Note: the PDK is modified. The flow below ran on IHP SG13G2 with a modified .lib file, in which the cells' delays, pin capacitances and power were randomly rescaled. The results are therefore not those of the original IHP SG13G2. The other PDK files (.lef, .gds, wire RC) are unchanged.

[src/rtl/gamepad_poller_pkg.sv]
// Shared FSM state type, pad-0 NES button indices and the FF00 low-nibble mapping
// used by the gamepad_poller block.
package gamepad_poller_pkg;

  typedef enum logic [2:0] {
    IDLE  = 3'd0,
    LATCH = 3'd1,
    LOW   = 3'd2,
    HIGH  = 3'd3,
    DONE  = 3'd4
  } state_t;

  localparam int BTN_A      = 0;
  localparam int BTN_B      = 1;
  localparam int BTN_SELECT = 2;
  localparam int BTN_START  = 3;
  localparam int BTN_UP     = 4;
  localparam int BTN_DOWN   = 5;
  localparam int BTN_LEFT   = 6;
  localparam int BTN_RIGHT  = 7;

  // Selected groups are ANDed so a press in either selected group pulls its bit low.
  function automatic logic [3:0] ff00_map(input logic [7:0] pressed,
                                          input logic       sel_btn_n,
                                          input logic       sel_dir_n);
    logic [3:0] btn_s;
    logic [3:0] dir_s;
    logic [3:0] nib_s;
    btn_s = ~{pressed[BTN_START], pressed[BTN_SELECT], pressed[BTN_B], pressed[BTN_A]};
    dir_s = ~{pressed[BTN_DOWN], pressed[BTN_UP], pressed[BTN_LEFT], pressed[BTN_RIGHT]};
    nib_s = 4'hF;
    if (!sel_btn_n) nib_s = nib_s & btn_s;
    else            nib_s = nib_s;
    if (!sel_dir_n) nib_s = nib_s & dir_s;
    else            nib_s = nib_s;
    return nib_s;
  endfunction

endpackage

[src/rtl/gamepad_sync2.sv]
// Two-flop synchronizer for the asynchronous, active-low pad data lines.
// Resets to all ones so an unconnected pad reads as "nothing pressed".
module gamepad_sync2 #(
  parameter int WIDTH = 1
) (
  input  logic             clock,
  input  logic             reset_n,
  input  logic [WIDTH-1:0] d,
  output logic [WIDTH-1:0] q
);

  logic [WIDTH-1:0] meta_r;
  logic [WIDTH-1:0] sync_r;

  // Metastability chain, released level on reset
  always_ff @(posedge clock or negedge reset_n) begin
    if (!reset_n) begin
      meta_r <= {WIDTH{1'b1}};
      sync_r <= {WIDTH{1'b1}};
    end else begin
      meta_r <= d;
      sync_r <= meta_r;
    end
  end

  assign q = sync_r;

endmodule

[src/rtl/gamepad_poller.sv]
// Serial NES/SNES pad scanner for the Game Boy joypad path: periodic latch/clock
// scan, FF00 nibble and press interrupt. Define GAMEPAD_POLLER_DEBOUNCE_EN for two-scan debounce.
module gamepad_poller
  import gamepad_poller_pkg::*;
#(
  parameter int NUM_PADS      = 2,
  parameter int NUM_BITS      = 8,
  parameter int CLK_DIV       = 6,
  parameter int STROBE_CYCLES = 12,
  parameter int POLL_PERIOD   = 69905
) (
  input  logic                         clock,
  input  logic                         reset_n,
  input  logic                         poll_enable,
  input  logic [NUM_PADS-1:0]          pad_data_in,
  output logic                         pad_latch,
  output logic                         pad_clk,
  input  logic                         sel_btn_n,
  input  logic                         sel_dir_n,
  output logic [NUM_PADS*NUM_BITS-1:0] buttons_out,
  output logic                         buttons_valid,
  output logic [3:0]                   ff00_nibble,
  output logic                         joypad_irq,
  output logic                         busy
);

  localparam int TOT    = NUM_PADS * NUM_BITS;
  localparam int PH_MAX = (STROBE_CYCLES > CLK_DIV) ? STROBE_CYCLES : CLK_DIV;
  localparam int PH_W   = $clog2(PH_MAX);
  localparam int PC_W   = $clog2(POLL_PERIOD);
  localparam int IDX_W  = $clog2(NUM_BITS);

  state_t                              state_r, next_state_s;
  logic [PC_W-1:0]                     poll_cnt_r;
  logic [PH_W-1:0]                     ph_cnt_r;
  logic [IDX_W-1:0]                    idx_r;
  logic [NUM_PADS-1:0][NUM_BITS-1:0]   cap_r;
  logic [NUM_PADS-1:0]                 pad_sync_s;
  logic                                ph_last_s;
  logic                                latch_s, pclk_s, busy_s;
  logic                                latch_r, pclk_r, busy_r;
  logic [TOT-1:0]                      new_s, upd_s, buttons_r;
  logic [7:0]                          grp_s, rise_s;
  logic                                valid_r, irq_r;
  logic [3:0]                          ff00_r;
`ifdef GAMEPAD_POLLER_DEBOUNCE_EN
  logic [TOT-1:0]                      prev_r;
`endif

  gamepad_sync2 #(.WIDTH(NUM_PADS)) u_sync (
    .clock   (clock),
    .reset_n (reset_n),
    .d       (pad_data_in),
    .q       (pad_sync_s)
  );

  // Phase terminal count for the timed states
  always_comb begin
    case (state_r)
      LATCH:     ph_last_s = (ph_cnt_r == PH_W'(STROBE_CYCLES - 1));
      LOW, HIGH: ph_last_s = (ph_cnt_r == PH_W'(CLK_DIV - 1));
      default:   ph_last_s = 1'b0;
    endcase
  end

  // State register plus registered strobe, shift clock and busy
  always_ff @(posedge clock or negedge reset_n) begin
    if (!reset_n) begin
      state_r <= IDLE;
      latch_r <= 1'b0;
      pclk_r  <= 1'b0;
      busy_r  <= 1'b0;
    end else begin
      state_r <= next_state_s;
      latch_r <= latch_s;
      pclk_r  <= pclk_s;
      busy_r  <= busy_s;
    end
  end

  // Next-state logic
  always_comb begin
    next_state_s = state_r;
    case (state_r)
      IDLE: begin
        if (poll_enable && (poll_cnt_r == PC_W'(POLL_PERIOD - 1))) next_state_s = LATCH;
        else                                                       next_state_s = IDLE;
      end
      LATCH: begin
        if (ph_last_s) next_state_s = LOW;
        else           next_state_s = LATCH;
      end
      LOW: begin
        if (ph_last_s) next_state_s = (idx_r == IDX_W'(NUM_BITS - 1)) ? DONE : HIGH;
        else           next_state_s = LOW;
      end
      HIGH: begin
        if (ph_last_s) next_state_s = LOW;
        else           next_state_s = HIGH;
      end
      DONE:    next_state_s = IDLE;
      default: next_state_s = IDLE;
    endcase
  end

  // Output decode from the upcoming state so the registered pins track the state exactly
  always_comb begin
    latch_s = (next_state_s == LATCH);
    pclk_s  = (next_state_s == HIGH);
    busy_s  = (next_state_s != IDLE);
  end

  // Poll interval, phase timer, bit index and serial capture
  always_ff @(posedge clock or negedge reset_n) begin
    if (!reset_n) begin
      poll_cnt_r <= {PC_W{1'b0}};
      ph_cnt_r   <= {PH_W{1'b0}};
      idx_r      <= {IDX_W{1'b0}};
      cap_r      <= {TOT{1'b1}};
    end else begin
      if (state_r == IDLE && poll_enable)
        poll_cnt_r <= (poll_cnt_r == PC_W'(POLL_PERIOD - 1)) ? {PC_W{1'b0}} : poll_cnt_r + PC_W'(1);
      else
        poll_cnt_r <= poll_cnt_r;
      if (state_r == IDLE || next_state_s != state_r) ph_cnt_r <= {PH_W{1'b0}};
      else                                            ph_cnt_r <= ph_cnt_r + PH_W'(1);
      if (state_r == LATCH)                idx_r <= {IDX_W{1'b0}};
      else if (state_r == HIGH && ph_last_s) idx_r <= idx_r + IDX_W'(1);
      else                                 idx_r <= idx_r;
      for (int p = 0; p < NUM_PADS; p++) begin
        if (state_r == LOW && ph_last_s) cap_r[p][idx_r] <= pad_sync_s[p];
        else                             cap_r[p]        <= cap_r[p];
      end
    end
  end

  // Pressed view of the capture, optional debounce, and pad-0 rising presses in selected groups
  always_comb begin
    new_s = ~cap_r;
`ifdef GAMEPAD_POLLER_DEBOUNCE_EN
    upd_s = (new_s & ~(new_s ^ prev_r)) | (buttons_r & (new_s ^ prev_r));
`else
    upd_s = new_s;
`endif
    grp_s  = {{4{~sel_dir_n}}, {4{~sel_btn_n}}};
    rise_s = upd_s[7:0] & ~buttons_r[7:0] & grp_s;
  end

  // Published button vector, pulses and FF00 nibble
  always_ff @(posedge clock or negedge reset_n) begin
    if (!reset_n) begin
      buttons_r <= {TOT{1'b0}};
      valid_r   <= 1'b0;
      irq_r     <= 1'b0;
      ff00_r    <= 4'hF;
`ifdef GAMEPAD_POLLER_DEBOUNCE_EN
      prev_r    <= {TOT{1'b0}};
`endif
    end else begin
      if (state_r == DONE) begin
        buttons_r <= upd_s;
        valid_r   <= 1'b1;
        irq_r     <= |rise_s;
`ifdef GAMEPAD_POLLER_DEBOUNCE_EN
        prev_r    <= new_s;
`endif
      end else begin
        buttons_r <= buttons_r;
        valid_r   <= 1'b0;
        irq_r     <= 1'b0;
      end
      ff00_r <= ff00_map(buttons_r[7:0], sel_btn_n, sel_dir_n);
    end
  end

  assign pad_latch     = latch_r;
  assign pad_clk       = pclk_r;
  assign busy          = busy_r;
  assign buttons_out   = buttons_r;
  assign buttons_valid = valid_r;
  assign joypad_irq    = irq_r;
  assign ff00_nibble   = ff00_r;

endmodule

[config.mk]
export PLATFORM = ihp-sg13g2
export DESIGN_NAME = gamepad_poller
export DESIGN_NICKNAME = d
export VERILOG_FILES = /design/src/rtl/gamepad_poller_pkg.sv /design/src/rtl/gamepad_sync2.sv /design/src/rtl/gamepad_poller.sv
export SDC_FILE = /design/constraint.sdc
export NUM_CORES = 1
export LEC_CHECK = 0
export ABC_AREA = 1
export BUFFER_PORTS_ARGS = -buffer_cell sg13g2_buf_2
export CAP_MARGIN = 20
export CORE_MARGIN = 25
export CORE_UTILIZATION = 28
export DETAILED_ROUTE_END_ITERATION = 7
export LIB_FILES = /design/modified/sg13g2_stdcell_typ_1p20V_25C.lib
export SETUP_SLACK_MARGIN = 0.05
export SLEW_MARGIN = 20
export SYNTH_ARGS = -nofsm -noshare
export SYNTH_HDL_FRONTEND = slang
export SYNTH_SLANG_ARGS = --single-unit
[constraint.sdc]
create_clock -name clock -period 1.5 [get_ports clock]
set_input_delay 0.15 -clock clock [delete_from_list [all_inputs] [get_ports clock]]
set_output_delay 0.15 -clock clock [all_outputs]
set_load 0.03 [all_outputs]
[ihp-sg13g2_excerpts/config.mk]
# From ihp-sg13g2/config.mk (excerpt)
# The design's config.mk overrides what is set with ?=.
export DONT_USE_CELLS += \
sg13g2_lgcp_1 \
sg13g2_sighold \
sg13g2_slgcp_1 \
sg13g2_dfrbp_2
export CORE_MARGIN ?= 17.5
export PLACE_DENSITY ?= 0.65
export MIN_ROUTING_LAYER    ?= Metal2
export MAX_ROUTING_LAYER    ?= Metal5
[ihp-sg13g2_excerpts/tech.lef]
# From ihp-sg13g2/lef/sg13g2_tech.lef (excerpt)
LAYER Metal2
  TYPE ROUTING ;
  DIRECTION VERTICAL ;
  PITCH 0.48 ;
  WIDTH 0.20 ;
END Metal2
LAYER Metal3
  TYPE ROUTING ;
  DIRECTION HORIZONTAL ;
  PITCH 0.42 ;
  WIDTH 0.20 ;
END Metal3
LAYER Metal4
  TYPE ROUTING ;
  DIRECTION VERTICAL ;
  PITCH 0.48 ;
  WIDTH 0.20 ;
END Metal4
LAYER Metal5
  TYPE ROUTING ;
  DIRECTION HORIZONTAL ;
  PITCH 0.42 ;
  WIDTH 0.20 ;
END Metal5
# From ihp-sg13g2/lef/sg13g2_stdcell.lef (excerpt)
SITE CoreSite
  CLASS CORE ;
  SIZE 0.48 BY 3.78 ;
END CoreSite
[ihp-sg13g2_excerpts/setRC.tcl]
# From ihp-sg13g2/setRC.tcl (excerpt)
# kohm/um and pF/um, for estimates until the routed wires are extracted.
set_layer_rc -layer Metal2 -resistance 2.53519E-03 -capacitance 1.69121E-04
set_layer_rc -layer Metal3 -resistance 1.54329E-03 -capacitance 1.82832E-04
set_layer_rc -layer Metal4 -resistance 6.31424E-04 -capacitance 1.66454E-04
set_layer_rc -layer Metal5 -resistance 6.84051E-04 -capacitance 8.57431E-05
set_wire_rc -signal -resistance 2.07259E-03 -capacitance 1.73072E-04
set_wire_rc -clock -resistance 2.48603E-03 -capacitance 1.44812E-04
[ihp-sg13g2_excerpts/modified/cells.lib]
/* modified .lib (not the original values) */
/* An excerpt, not the whole library; the values are the modified ones that the flow read. Cells:
   for some kinds of gate, the type with the most total area after synthesis of the first run. Some
   cells of the worst setup path after layout of the first run are included. Some of that path's
   arcs have their delay table, with only the index points near the path's slews and loads. Where
   several tables fit an arc's edges, the slowest sets its delay; tables that set no delay on this
   path are left out. Further tables are examples, with their first few index points only.
   Everything else is left out. */
/* /design/modified/sg13g2_stdcell_typ_1p20V_25C.lib (modified) */
library (sg13g2_stdcell_typ_1p20V_25C) {
  delay_model : table_lookup;
  capacitive_load_unit (1,pf);
  leakage_power_unit : "1pW";
  time_unit : "1ns";
  voltage_unit : "1V";
  nom_voltage : 1.2;
  power_lut_template (POWER_7x7ds1) {
    variable_1 : input_transition_time;
    variable_2 : total_output_net_capacitance;
  }
  lu_table_template (TIMING_DELAY_7x7ds1) {
    variable_1 : input_net_transition;
    variable_2 : total_output_net_capacitance;
  }
  power_lut_template (passive_POWER_7x1ds1) {
    variable_1 : input_transition_time;
  }
  cell (sg13g2_a21oi_1) {
    area : 9.072;
    cell_leakage_power : 210.638;
    pin (Y) {
      direction : "output";
      function : "!((A1*A2)+B1)";
    }
    pin (A1) {
      direction : "input";
      capacitance : 0.0020796;
    }
    pin (A2) {
      direction : "input";
      capacitance : 0.00210415;
    }
    pin (B1) {
      direction : "input";
      capacitance : 0.00198602;
    }
  }
  cell (sg13g2_a22oi_1) {
    area : 10.8486;
    pin (Y) {
      direction : "output";
      function : "!((A1*A2)+(B1*B2))";
      timing () {
        related_pin : "A1";
        timing_sense : negative_unate;
        timing_type : combinational;
        when : "(A2 * B1)";
        cell_rise (TIMING_DELAY_7x7ds1) {
          index_1 ("0.0186, 0.0966, 0.174");
          index_2 ("0.001, 0.0234");
          values ( \
            "0.0584013, 0.200394", \
            "0.0885902, 0.236364", \
            "0.106543, 0.266305" \
          );
        }
      }
    }
    pin (A1) {
      direction : "input";
      capacitance : 0.00214149;
    }
    pin (A2) {
      direction : "input";
      capacitance : 0.00213603;
    }
    pin (B1) {
      direction : "input";
      capacitance : 0.00209613;
    }
    pin (B2) {
      direction : "input";
      capacitance : 0.00208062;
    }
  }
  cell (sg13g2_and3_1) {
    area : 12.7008;
    cell_leakage_power : 268.391;
    pin (X) {
      direction : "output";
      function : "(A*B*C)";
      timing () {
        related_pin : "A";
        timing_sense : positive_unate;
        timing_type : combinational;
        cell_rise (TIMING_DELAY_7x7ds1) {
          index_1 ("0.0186, 0.0966, 0.174");
          index_2 ("0.001, 0.0234");
          values ( \
            "0.0683243, 0.125786", \
            "0.092492, 0.150342", \
            "0.110085, 0.169102" \
          );
        }
      }
    }
    pin (A) {
      direction : "input";
      capacitance : 0.00197786;
    }
    pin (B) {
      direction : "input";
      capacitance : 0.00196124;
    }
    pin (C) {
      direction : "input";
      capacitance : 0.00196753;
    }
  }
  cell (sg13g2_buf_1) {
    area : 7.2576;
    cell_leakage_power : 169.888;
    pin (X) {
      direction : "output";
      function : "A";
    }
    pin (A) {
      direction : "input";
      capacitance : 0.00158437;
    }
  }
  cell (sg13g2_buf_2) {
    area : 9.072;
    pin (X) {
      direction : "output";
      function : "A";
      timing () {
        related_pin : "A";
        timing_sense : positive_unate;
        timing_type : combinational;
        cell_rise (TIMING_DELAY_7x7ds1) {
          index_1 ("0.0186, 0.0966, 0.174");
          index_2 ("0.001, 0.0468");
          values ( \
            "0.0549469, 0.123678", \
            "0.0916382, 0.161429", \
            "0.115378, 0.18662" \
          );
        }
      }
    }
    pin (A) {
      direction : "input";
      capacitance : 0.00183348;
    }
  }
  cell (sg13g2_dfrbpq_1) {
    area : 48.9888;
    cell_leakage_power : 934.244;
    pin (Q) {
      direction : "output";
      function : "IQ";
    }
    pin (CLK) {
      direction : "input";
      capacitance : 0.0026035;
      internal_power () {
        rise_power (passive_POWER_7x1ds1) {
          index_1 ("0.0186, 0.0966, 0.174");
          values ( \
            "0.017233, 0.0166304, 0.0166716" \
          );
        }
      }
    }
    pin (D) {
      direction : "input";
      capacitance : 0.00133444;
    }
    pin (RESET_B) {
      direction : "input";
      capacitance : 0.00478146;
    }
    ff (IQ,IQN) {
      clear : "RESET_B'";
      clocked_on : "CLK";
      next_state : "D";
    }
  }
  cell (sg13g2_dfrbpq_2) {
    area : 50.8032;
    pin (Q) {
      direction : "output";
      function : "IQ";
      timing () {
        related_pin : "CLK";
        timing_sense : non_unate;
        timing_type : rising_edge;
        cell_rise (TIMING_DELAY_7x7ds1) {
          index_1 ("0.0186, 0.0966");
          index_2 ("0.001, 0.0468, 0.078");
          values ( \
            "0.139008, 0.198573, 0.234727", \
            "0.170173, 0.229732, 0.265858" \
          );
        }
      }
    }
    pin (CLK) {
      direction : "input";
      capacitance : 0.00261232;
    }
    pin (D) {
      direction : "input";
      capacitance : 0.00133788;
    }
    pin (RESET_B) {
      direction : "input";
      capacitance : 0.00482288;
    }
    ff (IQ,IQN) {
      clear : "RESET_B'";
      clocked_on : "CLK";
      next_state : "D";
    }
  }
  cell (sg13g2_inv_1) {
    area : 5.4432;
    cell_leakage_power : 111.516;
    pin (Y) {
      direction : "output";
      function : "!(A)";
      internal_power () {
        related_pin : "A";
        rise_power (POWER_7x7ds1) {
          index_1 ("0.0186, 0.0966, 0.174");
          index_2 ("0.001, 0.0234");
          values ( \
            "0.00170057, 0.00218683", \
            "0.00170007, 0.00191615", \
            "0.00190557, 0.00185377" \
          );
        }
      }
    }
    pin (A) {
      direction : "input";
      capacitance : 0.00189252;
    }
  }
  cell (sg13g2_inv_2) {
    area : 7.2576;
    pin (Y) {
      direction : "output";
      function : "!(A)";
      timing () {
        related_pin : "A";
        timing_sense : negative_unate;
        timing_type : combinational;
        cell_fall (TIMING_DELAY_7x7ds1) {
          index_1 ("0.0186, 0.0966");
          index_2 ("0.001, 0.0468");
          values ( \
            "0.0166107, 0.0688002", \
            "0.0328494, 0.112559" \
          );
        }
      }
    }
    pin (A) {
      direction : "input";
      capacitance : 0.00374542;
    }
  }
  cell (sg13g2_mux2_1) {
    area : 18.144;
    cell_leakage_power : 507.458;
    pin (X) {
      direction : "output";
      function : "(!S*A0)+(S*A1)";
      timing () {
        related_pin : "A0";
        timing_sense : positive_unate;
        timing_type : combinational;
        cell_rise (TIMING_DELAY_7x7ds1) {
          index_1 ("0.0186, 0.0966, 0.174");
          index_2 ("0.001, 0.0234, 0.039");
          values ( \
            "0.0878716, 0.166418, 0.21579", \
            "0.127371, 0.206288, 0.255768", \
            "0.154251, 0.234161, 0.283799" \
          );
        }
      }
    }
    pin (A0) {
      direction : "input";
      capacitance : 0.00222444;
    }
    pin (A1) {
      direction : "input";
      capacitance : 0.00230769;
    }
    pin (S) {
      direction : "input";
      capacitance : 0.00404025;
    }
  }
  cell (sg13g2_nand2_2) {
    area : 10.8864;
    pin (Y) {
      direction : "output";
      function : "!(A*B)";
      timing () {
        related_pin : "B";
        timing_sense : negative_unate;
        timing_type : combinational;
        cell_rise (TIMING_DELAY_7x7ds1) {
          index_1 ("0.0186, 0.0966, 0.174");
          index_2 ("0.001, 0.0468");
          values ( \
            "0.0300275, 0.110196", \
            "0.0595027, 0.162875", \
            "0.0746633, 0.205016" \
          );
        }
      }
    }
    pin (A) {
      direction : "input";
      capacitance : 0.00531204;
    }
    pin (B) {
      direction : "input";
      capacitance : 0.00542747;
    }
  }
  cell (sg13g2_nand3_1) {
    area : 9.072;
    cell_leakage_power : 122.059;
    pin (Y) {
      direction : "output";
      function : "!(A*B*C)";
    }
    pin (A) {
      direction : "input";
      capacitance : 0.00273578;
    }
    pin (B) {
      direction : "input";
      capacitance : 0.00285902;
    }
    pin (C) {
      direction : "input";
      capacitance : 0.00283021;
    }
  }
  cell (sg13g2_nor2_1) {
    area : 7.2576;
    cell_leakage_power : 103.654;
    pin (Y) {
      direction : "output";
      function : "!(A+B)";
      internal_power () {
        related_pin : "B";
        rise_power (POWER_7x7ds1) {
          index_1 ("0.0186, 0.0966, 0.174");
          index_2 ("0.001, 0.0234, 0.039");
          values ( \
            "0.00287702, 0.00341514, 0.00341837", \
            "0.00276958, 0.0030889, 0.00313465", \
            "0.00296805, 0.00306041, 0.00308493" \
          );
        }
      }
    }
    pin (A) {
      direction : "input";
      capacitance : 0.00304068;
    }
    pin (B) {
      direction : "input";
      capacitance : 0.00291906;
    }
  }
  cell (sg13g2_nor2_2) {
    area : 10.8864;
    pin (Y) {
      direction : "output";
      function : "!(A+B)";
      timing () {
        related_pin : "A";
        timing_sense : negative_unate;
        timing_type : combinational;
        cell_rise (TIMING_DELAY_7x7ds1) {
          index_1 ("0.0186, 0.0966, 0.174");
          index_2 ("0.001, 0.0234");
          values ( \
            "0.0417583, 0.112575", \
            "0.0664918, 0.145112", \
            "0.0790658, 0.170374" \
          );
        }
      }
    }
    pin (A) {
      direction : "input";
      capacitance : 0.00580332;
    }
    pin (B) {
      direction : "input";
      capacitance : 0.00560432;
    }
  }
  cell (sg13g2_o21ai_1) {
    area : 9.072;
    cell_leakage_power : 206.423;
    pin (Y) {
      direction : "output";
      function : "!((A1+A2)*B1)";
      timing () {
        related_pin : "A1";
        timing_sense : negative_unate;
        timing_type : combinational;
        cell_rise (TIMING_DELAY_7x7ds1) {
          index_1 ("0.0186, 0.0966, 0.174");
          index_2 ("0.001, 0.0234, 0.039");
          values ( \
            "0.0675099, 0.225863, 0.334294", \
            "0.0963018, 0.258592, 0.367309", \
            "0.115023, 0.286603, 0.395717" \
          );
        }
      }
    }
    pin (A1) {
      direction : "input";
      capacitance : 0.00276467;
    }
    pin (A2) {
      direction : "input";
      capacitance : 0.00273929;
    }
    pin (B1) {
      direction : "input";
      capacitance : 0.0026319;
    }
  }
  cell (sg13g2_xnor2_1) {
    area : 14.5152;
    cell_leakage_power : 313.575;
    pin (Y) {
      direction : "output";
      function : "!(A^B)";
      timing () {
        related_pin : "A";
        timing_sense : non_unate;
        timing_type : combinational;
        cell_rise (TIMING_DELAY_7x7ds1) {
          index_1 ("0.0186, 0.0966");
          index_2 ("0.001, 0.0234");
          values ( \
            "0.0462367, 0.158453", \
            "0.0696471, 0.185796" \
          );
        }
      }
    }
    pin (A) {
      direction : "input";
      capacitance : 0.00483474;
    }
    pin (B) {
      direction : "input";
      capacitance : 0.00437595;
    }
  }
}
Results with the modified .lib:
; ---- Use of the excerpt's cells after synthesis of the first run
[synth_cells_by_type]
columns = lib_cell, n, area_um2
row1 = dfrbpq_1, 72, 3527.2
row2 = nor2_1, 51, 370.1
row3 = inv_1, 52, 283.0
row4 = a21oi_1, 29, 263.1
row5 = mux2_1, 8, 145.2
row6 = xnor2_1, 10, 145.2
row7 = nand3_1, 13, 117.9
row8 = a22oi_1, 8, 86.8
row9 = and3_1, 6, 76.2
row10 = nor2_2, 7, 76.2
row11 = o21ai_1, 7, 63.5
row12 = nand2_2, 4, 43.5
row13 = buf_1, 4, 29.0
row14 = inv_2, 2, 14.5
row15 = other types (10), 48, 464.5
row16 = total, 321, 5706.0

; ---- Worst setup path after layout of the first run, arc by arc
; Loads are pin plus wire capacitance. Wire resistance can move a delay away from a plain table lookup.
[layout_launch]
path_type = reg-to-reg
launch_clk_at_ns = 0.2395
[layout_path_arcs]
columns = lib_cell, arc, edges, input_wire_delay_ns, input_slew_ns, fanout, load_cap_pF, arc_delay_ns
row1 = dfrbpq_2, CLK -> Q, rise -> rise, 0.0000, 0.0244, 3, 0.0194, 0.1651
row2 = inv_2, A -> Y, rise -> fall, 0.0003, 0.0429, 3, 0.0144, 0.0394
row3 = nor2_2, A -> Y, fall -> rise, 0.0001, 0.0300, 4, 0.0149, 0.0901
row4 = inv_2, A -> Y, rise -> fall, 0.0001, 0.0867, 2, 0.0067, 0.0403
row5 = a22oi_1, B1 -> Y, fall -> rise, 0.0000, 0.0264, 1, 0.0082, 0.1108
row6 = nor2_2, A -> Y, rise -> fall, 0.0001, 0.1133, 1, 0.0065, 0.0671
row7 = nand2_2, B -> Y, fall -> rise, 0.0000, 0.0408, 3, 0.0108, 0.0570
row8 = buf_2, A -> X, rise -> rise, 0.0001, 0.0464, 1, 0.0101, 0.0817
row9 = nor2_2, B -> Y, rise -> fall, 0.0002, 0.0320, 2, 0.0072, 0.0335
row10 = a22oi_1, A1 -> Y, fall -> rise, 0.0000, 0.0319, 2, 0.0124, 0.1359
row11 = nand2_2, B -> Y, rise -> fall, 0.0002, 0.1481, 2, 0.0088, 0.1068
row12 = xnor2_1, A -> Y, fall -> rise, 0.0001, 0.0619, 1, 0.0074, 0.0917
row13 = nand2_2, B -> Y, rise -> fall, 0.0001, 0.0790, 4, 0.0206, 0.1206
row14 = buf_1, A -> X, fall -> fall, 0.0002, 0.1071, 1, 0.0045, 0.0952
row15 = nor2_1, B -> Y, fall -> rise, 0.0000, 0.0262, 1, 0.0017, 0.0441
[layout_capture]
arrival_time_ns = 1.5204
t_required_ns = 1.6450
setup_slack_ns = 0.1245

Results with the modified .lib:
==> results of run 1 <==
-- what timing repair did --
action / in CTS / in global routing
setup buffers: 1 / 13
endpoints found under the hold margin: 0 / 1
endpoints found under the setup margin: 1 / 15
cloned: 0 / 0
hold buffers: 0 / 1
pin swaps: 1 / 13
gates resized for setup: 0 / 12
-- cell type report --
cell class / count / area [um2]
multi-input combinational: 190 / 1862
inverter: 54 / 301.2
sequential: 72 / 3531
clock buffer: 25 / 865.5
fill: 1255 / 12780
timing repair buffer: 64 / 533.4
-- metrics by stage --
step | instances | utilization | total power, mW | setup WS [ps]
floorplan | 321 | - | 4.069 | 333.2
global placement | 365 | 0.3052 | 4.109 | 227.7
detailed placement | 365 | 0.3052 | 4.110 | 59.03
CTS | 391 | 0.3492 | 7.326 | 78.46
global route | 405 | 0.3569 | 7.427 | 49.50
finish | 405 | 0.3569 | 7.292 | 124.5
-- power groups by stage --
stage | Sequential (mW) | Clock [mW] | Combinational [mW]
2_1_floorplan | 4.06 | 0 | 0.0120
3_3_place_gp | 4.06 | 0 | 0.0509
3_5_place_dp | 4.06 | 0 | 0.0518
4_1_cts | 4.03 | 3.25 | 0.0520
5_1_grt | 4.03 | 3.34 | 0.0597
6_report | 4.03 | 3.21 | 0.0528
-- synthesized netlist by cell type --
| library cell | n | area, um2 |
|---|---|---|
| a21o_1 | 3 | 38.10 |
| a21oi_1 | 29 | 263.1 |
| a22oi_1 | 8 | 86.79 |
| and2_1 | 8 | 72.58 |
| and3_1 | 6 | 76.20 |
| and4_1 | 1 | 14.52 |
| buf_1 | 4 | 29.03 |
| buf_8 | 1 | 23.59 |
| dfrbpq_1 | 72 | 3527 |
| inv_1 | 52 | 283.0 |
| inv_2 | 2 | 14.52 |
| mux2_1 | 8 | 145.2 |
| nand2_1 | 15 | 108.9 |
| nand2_2 | 4 | 43.55 |
| nand3_1 | 13 | 117.9 |
| nand4_1 | 3 | 32.66 |
| nor2_1 | 51 | 370.1 |
| nor2_2 | 7 | 76.20 |
| nor2b_1 | 2 | 18.14 |
| nor3_1 | 12 | 108.9 |
| nor3_2 | 2 | 32.66 |
| o21ai_1 | 7 | 63.50 |
| xnor2_1 | 10 | 145.2 |
| xor2_1 | 1 | 14.52 |
-- routing by layer --
| layer | part of all wire | vias up |
|---|---|---|
| Metal1 | - | 1258 |
| Metal2 | 0.53 | 1040 |
| Metal3 | 0.45 | 31 |
| Metal4 | 0.012 | 2 |
| Metal5 | 0.00022 | - |
-- state kept, by name, indices dropped and copies added, names as in the netlist --
register	count
poll_cnt_r	17
buttons_out	16
cap_r	16
ff00_nibble	4
ph_cnt_r	4
idx_r	3
state_r	3
u_sync.meta_r	2
u_sync.q	2
busy	1
buttons_valid	1
joypad_irq	1
pad_clk	1
pad_latch	1
-- logic make-up (layout without fill, tap and decap cells) --
group | after synthesis | count (layout) | share of synthesized area
flip-flops | 72 | 72 | 0.6182
buffers and inverters | 59 | 143 | 0.06137
XOR/XNOR | 11 | 11 | 0.02798
multiplexers | 8 | 8 | 0.02544
AND/OR/NAND/NOR | 124 | 124 | 0.1879
AO/OA/AOI/OAI | 47 | 47 | 0.07912
-- critical path: stages, from the launching register on --
cell and delay [ps]:
dfrbpq_2 170, inv_2 40, nor2_2 90, inv_2 40, a22oi_1 110, nor2_2 70, nand2_2 60, buf_2 80
nor2_2 30, a22oi_1 140, nand2_2 110, xnor2_1 90, nand2_2 120, buf_1 100, nor2_1 40
-- final timing paths --
kind                                  start          endpoint  slack, ps  depth (start not counted)
setup reg to reg                 state_r[1]       ph_cnt_r[3]        120                         14
setup / recovery                 state_r[1]       ph_cnt_r[3]        120                         14
hold reg to reg            u_sync.meta_r[0]       u_sync.q[0]        160                          0
hold / removal               pad_data_in[1]  u_sync.meta_r[1]         10                          2
max in group asynchronous           reset_n    buttons_out[6]        910                          3
min in group asynchronous           reset_n       ph_cnt_r[3]        100                          1
-- cell usage in the layout, fill, tap and decap left out, types with 2 or more instances in the layout --
cell       n
inv_2      4
nand3_1   13
dfrbpq_2   2
buf_1     30
nor3_1     9
xnor2_1   10
nor2_2    10
buf_2     33
a21oi_1   29
nand2_1   15
and2_1     8
a22oi_1    8
buf_4      8
mux2_1     8
nand4_1    3
nor2_1    48
nor2b_1    2
nor3_2     5
o21ai_1    7
nand2_2    4
and3_1     6
buf_16    16
dfrbpq_1  70
a21o_1     3
inv_1     50
==> results.json, run 1 <==
{
  "yosysUniqueCellTypes": 24,
  "report.final.slew_viol_count": 0,
  "ant_nets": 0,
  "io_buffer_count": 31,
  "core_area_mm2": 0.01987,
  "postLayoutCellArea_mm2": 0.007092,
  "first_pass_iters": 4,
  "irDropWorstVdd_uv": 11400,
  "fin_crit_sh": 0.9170,
  "intPower_mw": 6.701,
  "synth_warnings": 1,
  "place.gp.congestion": 0.4908,
  "min_path_type": "input pin to register",
  "busiest_layer": "Metal2",
  "routed_wirelength_um": 9227,
  "p_comb_frac": 0.007,
  "hpwl_um": 6965,
  "fin_crit_ps": 1375,
  "fp.dieH_um": 192.8,
  "p_leak_nw": 1442,
  "clk_pin_slew_ps": 20,
  "slew_headroom": 0.9114,
  "grt_pass1_wl_um": 15000,
  "grtUsagemetal2": 0.08790,
  "path_class": "register to register",
  "setup_viol": 0,
  "yosysSeqAreaShare": 0.6182,
  "drv_fanout": 1,
  "critPathArrivalTime_ps": 1520,
  "metal2_length_um": 4916,
  "metal4_length_um": 114,
  "htree_levels": 4,
  "final.setup.tns_ps": 0,
  "grt_pass1_vias": 2450,
  "sw_frac_of_total": 0.08084,
  "viasPerCell": 5.756,
  "clkSinkCount": 72,
  "grt_use_metal4": 0.0003637,
  "clockRootBuffer": "buf_8",
  "route.metal3.wl_um": 4193,
  "synthCells": 321,
  "tap_cells": 0,
  "syn_nets": 328,
  "hold_viol_final": 0,
  "antenna_found_initial": 0,
  "grt_max_degree": 17,
  "rows": 37,
  "required_ps": 1640,
  "clkPwrFrac": 0.440,
  "numCtsBuffers": 17,
  "syn_area_mm2": 0.005706,
  "place_area_mm2": 0.006066,
  "area_delta_synth_final_pct": 24.29,
  "ys_seq_elements": 72,
  "gr-usage-metal3": 0.05980,
  "ios": 32,
  "tightest_slew_ps": 222.2,
  "drt_iter0_markers": 87,
  "clockBufferDepth": 2,
  "power.switching_uw": 589.5,
  "fin_hold_ws_ps": 10.83,
  "clock.fmax_mhz": 727.0,
  "overflow": 0,
  "clock_skew_ps": 6.168,
  "rsz0062_at_grt": "false",
  "die_w_um": 192.8,
  "drive_above_1_share": 0.2049,
  "drc": 0,
  "grt_usage": 0.03627,
  "p_per_area_mw_per_mm2": 1028,
  "crit_path_end_kind": "register",
  "startpoint_type": "register",
  "clock_latency_ps": 240,
  "wire_per_inst_um": 22.78,
  "power_frac_seq": 0.552,
  "synth.avg_cell_area_um2": 17.78,
  "cts_tree": "built",
  "status": "finished, violations left",
  "start_util": 0.2872,
  "nets": 406,
  "die_area_mm2": 0.03715,
  "dr_total_vias": 2331,
  "worstPathMaxFanout": 4,
  "violations": "max-fanout violations",
  "diodes": 0,
  "drv_cap": 0
}
Power figures use the tool's default switching activity.
==> inputs of run 2 (changes only) <==
--- a/config.mk
+++ b/config.mk
@@ -18,2 +18,3 @@
 export SYNTH_HDL_FRONTEND = slang
+export SYNTH_HIERARCHICAL = 1
 export SYNTH_SLANG_ARGS = --single-unit
==> constraint.sdc (replaced) <==
create_clock -name clock -period 1.5 [get_ports clock]
set_input_delay 0.3 -clock clock [delete_from_list [all_inputs] [get_ports clock]]
set_output_delay 0.3 -clock clock [all_outputs]
set_load 0.03 [all_outputs]
Results with the modified .lib:
==> results.json, run 2 <==
{
  "wire_per_inst_um": 23.32,
  "die_area_mm2": 0.03695,
  "syn_nets": 309,
  "p_per_area_mw_per_mm2": 1043,
  "sw_frac_of_total": 0.08015,
  "report.final.slew_viol_count": 0,
  "final.setup.tns_ps": 0,
  "dp_cells": 349,
  "hpwl_um": 6900,
  "drv_fanout": 1,
  "viasPerCell": 5.871,
  "yosysUniqueCellTypes": 29,
  "status": "finished, violations left",
  "clock_skew_ps": 8.409,
  "fp.dieH_um": 192.2,
  "required_ps": 1650,
  "fin_crit_sh": 0.8752,
  "diodes": 0,
  "slowest_delay_ps": 180,
  "intPower_mw": 6.700,
  "rsz0062_at_grt": "false",
  "clk_pin_slew_ps": 20,
  "synthFlopType": "dfrbpq_1",
  "drv_cap": 0,
  "numCtsBuffers": 17,
  "worstPathMaxFanout": 5,
  "clkPwrFrac": 0.440,
  "place.gp.congestion": 0.5075,
  "setup_viol": 0,
  "yosysSeqAreaShare": 0.6227,
  "ctsResizeCount": 0,
  "ios": 32,
  "clockBufferDepth": 2,
  "power_mw": 7.285,
  "core_area_mm2": 0.01980,
  "startpoint_type": "register",
  "die_w_um": 192.2,
  "netlist.area_leader.share": 0.6227,
  "grt_max_degree": 17,
  "regMostFlops": "poll_cnt_r",
  "io_buffer_count": 31,
  "critPathArrivalTime_ps": 1460,
  "synth.most_common_cell": "dfrbpq_1",
  "clkSinkCount": 72,
  "start_util": 0.2860,
  "regArea_mm2": 0.003527,
  "synthTopCellsByArea": "dfrbpq_1 62%, nand2_1 5.5%, o21ai_1 5.1%",
  "grt_pass1_vias": 2335,
  "ys_seq_elements": 72,
  "dr_total_vias": 2237,
  "synth_top_cell_by_area": "dfrbpq_1",
  "grt_pass1_wl_um": 14390,
  "clock_latency_ps": 250,
  "clock.fmax_mhz": 761.8,
  "violations": "max-fanout violations",
  "layout.cells.most_common": "dfrbpq_1",
  "ant_nets": 0,
  "yosys-top-cells-count": "72 x dfrbpq_1, 43 x nand2_1, 32 x o21ai_1",
  "multi_input_area_mm2": 0.001854,
  "crit_path_end_kind": "register",
  "fin_crit_ps": 1313,
  "overflow": 0,
  "postCtsSetupBuffers": 0,
  "path_cells": "nor2_2 > inv_2 > nand3_1 > nor2_1 > nand2_2 > inv_1 > nor2_1 > a22oi_1 > nand2b_2 > xnor2_1 > nand3_1 > buf_2 > nor2_1",
  "slew_headroom": 0.9061,
  "hold_viol_final": 0,
  "synthCells": 302,
  "routed_wirelength_um": 8885,
  "power.switching_uw": 583.9,
  "synth_warnings": 4,
  "grt_usage": 0.03514,
  "drc": 0,
  "antenna_found_initial": 0,
  "largest_reg_flops": 17,
  "tightest_slew_ps": 235.5,
  "critPathTopFamily": "simple AND/OR/NAND/NOR gates",
  "irDropWorstVdd_uv": 8111,
  "area_delta_synth_final_pct": 23.35,
  "nFillCells": 1245,
  "min_path_type": "register to register",
  "cpMostUsedCell": "nor2_1",
  "drt_iter0_markers": 134,
  "clockRootBuffer": "buf_8",
  "p_comb_frac": 0.007,
  "drive_above_1_share": 0.2100,
  "cp.buffers_inverters": 3,
  "synth.avg_cell_area_um2": 18.76,
  "path_class": "register to register",
  "critPathSlowestCell": "dfrbpq_1",
  "first_pass_iters": 4,
  "cts_tree": "built",
  "p_leak_nw": 1456,
  "holdBufCountCts": 0,
  "power_frac_seq": 0.553,
  "tap_cells": 0,
  "htree_levels": 4,
  "syn_area_mm2": 0.005665,
  "layout_common_cells": "72 x dfrbpq_1, 43 x nand2_1, 36 x buf_2, 32 x o21ai_1, 30 x inv_1",
  "rows": 37,
  "nets": 382,
  "final_cells": 381
}
-- run 2: changes by cell type after synthesis, moves of 6 or more --
cell     delta
nor2_1     -33
nor3_1      -6
inv_1      -22
a21oi_1    -23
nand2_1    +28
o21ai_1    +25
-- run 2: worst paths after layout --
check                      cells after the start        startpoint  slack [ps]               end
min in group asynchronous                      1           reset_n         250  u_sync/meta_r[1]
max in group asynchronous                      3           reset_n         840    poll_cnt_r[12]
max reg2reg                                   13        state_r[0]         190       ph_cnt_r[0]
min                                            0  u_sync/meta_r[0]         160       u_sync/q[0]
max                                           13        state_r[0]         190       ph_cnt_r[0]
min reg2reg                                    0  u_sync/meta_r[0]         160       u_sync/q[0]
-- run 2: kinds of logic (layout without fill, tap and decap cells) --
group / Yosys count / after routing / synth area share
AND/OR/NAND/NOR: 115 / 115 / 0.1813
buffers and inverters: 44 / 123 / 0.04997
multiplexers: 8 / 8 / 0.02563
XOR/XNOR: 16 / 16 / 0.04100
flip-flops: 72 / 72 / 0.6227
AO/OA/AOI/OAI: 47 / 47 / 0.07940
-- run 2: stage by stage --
stage | worst slack [ps] | hold slack, ps | util | instance area [um2]
finish | 187.2 | 157.4 | 0.3528 | 6987
global route | 60.13 | 138.5 | 0.3528 | 6987
CTS | 123.9 | 146.0 | 0.3499 | 6929
detailed placement | 110.3 | 152.4 | 0.3062 | 6064
global placement | 137.9 | 152.7 | 0.3062 | 6064
floorplan | 362.4 | 151.4 | - | 5665
-- run 2: final cells by class --
| type | instances | share of cell area |
|---|---|---|
| sequential | 72 | 0.5048 |
| multi-input combinational | 186 | 0.2654 |
| clock buffer | 25 | 0.1239 |
| timing repair buffer | 59 | 0.07063 |
| inverter | 39 | 0.03532 |
-- run 2: routing by layer --
layer,wire [um],vias up,track usage
Metal5,0,-,0
Metal1,-,1202,-
Metal3,4141,27,0.05966
Metal2,4618,1008,0.08330
Metal4,125,0,0
-- run 2: power groups by stage --
| stage | Clock [mW] | Sequential (mW) | Combinational, mW |
|---|---|---|---|
| detailed placement | 0 | 4.06 | 0.0551 |
| finish | 3.20 | 4.03 | 0.0545 |
| CTS | 3.24 | 4.03 | 0.0555 |
| global route | 3.33 | 4.03 | 0.0613 |
| floorplan | 0 | 4.06 | 0.0123 |
| global placement | 0 | 4.06 | 0.0537 |
==> inputs of run 3 (changes only) <==
- CORE_UTILIZATION: 28 -> 40
- clock period: 1.5 -> 1.6 ns (I/O delays scaled with it)
Results with the modified .lib:
==> results.json, run 3 (synthesis results as in run 2) <==
{
  "status": "finished, violations left",
  "violations": "max-fanout violations",
  "dr_total_vias": 2203,
  "required_ps": 1780,
  "fp.dieH_um": 169,
  "path_cells": "nor2_2 > inv_2 > nand3_1 > nor2_1 > nand2_2 > inv_1 > nor2_1 > a22oi_1 > nand2b_2 > xnor2_1 > nand3_1 > buf_2 > nor2_1",
  "critPathTopFamily": "simple AND/OR/NAND/NOR gates",
  "hp-start": "pad_data_in[0]",
  "viasPerCell": 5.906,
  "setup_viol": 0,
  "io_buffer_count": 31,
  "grt_usage": 0.04314,
  "diodes": 0,
  "cp.depth": 13,
  "regMostFlops": "poll_cnt_r",
  "final.setup.tns_ps": 0,
  "route.metal3.wl_um": 3811,
  "grt_pass1_wl_um": 13870,
  "drv_fanout": 1,
  "dpl_worst_slack_ps": 187.0,
  "tightest_slew_ps": 242.8,
  "ctsResizeCount": 0,
  "critPathSlowestCell": "dfrbpq_1",
  "crit_path_end_kind": "register",
  "nets": 374,
  "antenna_found_initial": 0,
  "drc": 0,
  "crit-reg2reg-launch": "state_r[0]",
  "layout_common_cells": "72 x dfrbpq_1, 43 x nand2_1, 34 x buf_2, 32 x o21ai_1, 30 x inv_1",
  "ff2ff_path_depth": 13,
  "clk_pin_slew_ps": 30,
  "metal2_length_um": 4737,
  "routed_wirelength_um": 8614,
  "die_area_mm2": 0.02856,
  "rsz0062_at_grt": "false",
  "clkSinkCount": 72,
  "p_leak_nw": 847.2,
  "cp.buffers_inverters": 3,
  "fin_ws_ps": 227.2,
  "clockBufferDepth": 2,
  "cpMostUsedCell": "nor2_1",
  "core_area_mm2": 0.01389,
  "metal4_length_um": 65,
  "startpoint_type": "register",
  "htree_levels": 4,
  "worstPathMaxFanout": 5,
  "min_path_type": "input pin to register",
  "report.final.slew_viol_count": 0,
  "p_per_area_mw_per_mm2": 856.2,
  "drt_iter0_markers": 103,
  "area_delta_synth_final_pct": 15.95,
  "rows": 31,
  "dp_cells": 346,
  "clock_latency_ps": 280,
  "hpwl_um": 6671,
  "first_pass_iters": 4,
  "ant_nets": 0,
  "ios": 32,
  "clockRootBuffer": "buf_4",
  "drive_above_1_share": 0.2091,
  "irDropWorstVdd_uv": 12760,
  "slowest_delay_ps": 190,
  "place.gp.congestion": 0.5150,
  "clock_skew_ps": 2.400,
  "grt_pass1_vias": 2243,
  "tap_cells": 0,
  "start_util": 0.4077,
  "fin_crit_sh": 0.8580,
  "largest_reg_flops": 17,
  "die_w_um": 169,
  "final_cells": 373,
  "hold_viol_final": 0,
  "overflow": 0,
  "path_class": "register to register",
  "cts_tree": "built",
  "clock.fmax_mhz": 728.4,
  "grt_max_degree": 17,
  "fin_crit_ps": 1373,
  "hold_depth": 2,
  "wire_per_inst_um": 23.09,
  "layout.cells.most_common": "dfrbpq_1",
  "worstSetupStartpoint": "state_r[0]",
  "drv_cap": 0,
  "slew_headroom": 0.9032,
  "critPathArrivalTime_ps": 1550,
  "numCtsBuffers": 17
}
run 3: final timing paths:
path,end,slack (ps)
max,ph_cnt_r[3],230
min,u_sync/meta_r[0],140
max reg2reg,ph_cnt_r[3],230
min reg2reg,u_sync/q[1],160
max in group asynchronous,ff00_nibble[2],920
min in group asynchronous,poll_cnt_r[5],380
run 3: what timing repair did:
item                                    4_1_cts  5_1_grt
setup buffers                                 0        2
endpoints found under the setup margin        0        5
hold buffers                                  0        0
run 3: power by group:
group          switching (mW)  internal, mW  total, mW
combinational          0.0323        0.0186     0.0510
sequential            0.00419          3.77       3.77
clock                   0.414          1.39       1.80
total                   0.450          5.17       5.62
run 3: final cells by class:
cell class,instances,area (um2)
Clock buffer,25,508.0
Multi-Input combinational cell,186,1854
Fill cell,800,7325
Timing Repair Buffer,51,431.8
Sequential cell,72,3527
Inverter,39,246.8
run 3: routing by layer:
| layer | part of all wire | global-route usage |
|---|---|---|
| Metal2 | 0.55 | 0.1076 |
| Metal3 | 0.44 | 0.06923 |
| Metal4 | 0.0075 | 0 |
| Metal5 | 0 | 0 |
run 3: per-stage QoR:
stage / hold WS (ps) / instance area [um2] / utilization / total power, mW
5_1_grt: 103.5 / 6568 / 0.4728 / 5.743
4_1_cts: 127.7 / 6550 / 0.4715 / 5.657
6_report: 142.0 / 6568 / 0.4728 / 5.624
2_1_floorplan: 151.4 / 5665 / - / 3.816
3_3_place_gp: 154.1 / 6042 / 0.4349 / 3.853
3_5_place_dp: 154.5 / 6042 / 0.4349 / 3.855
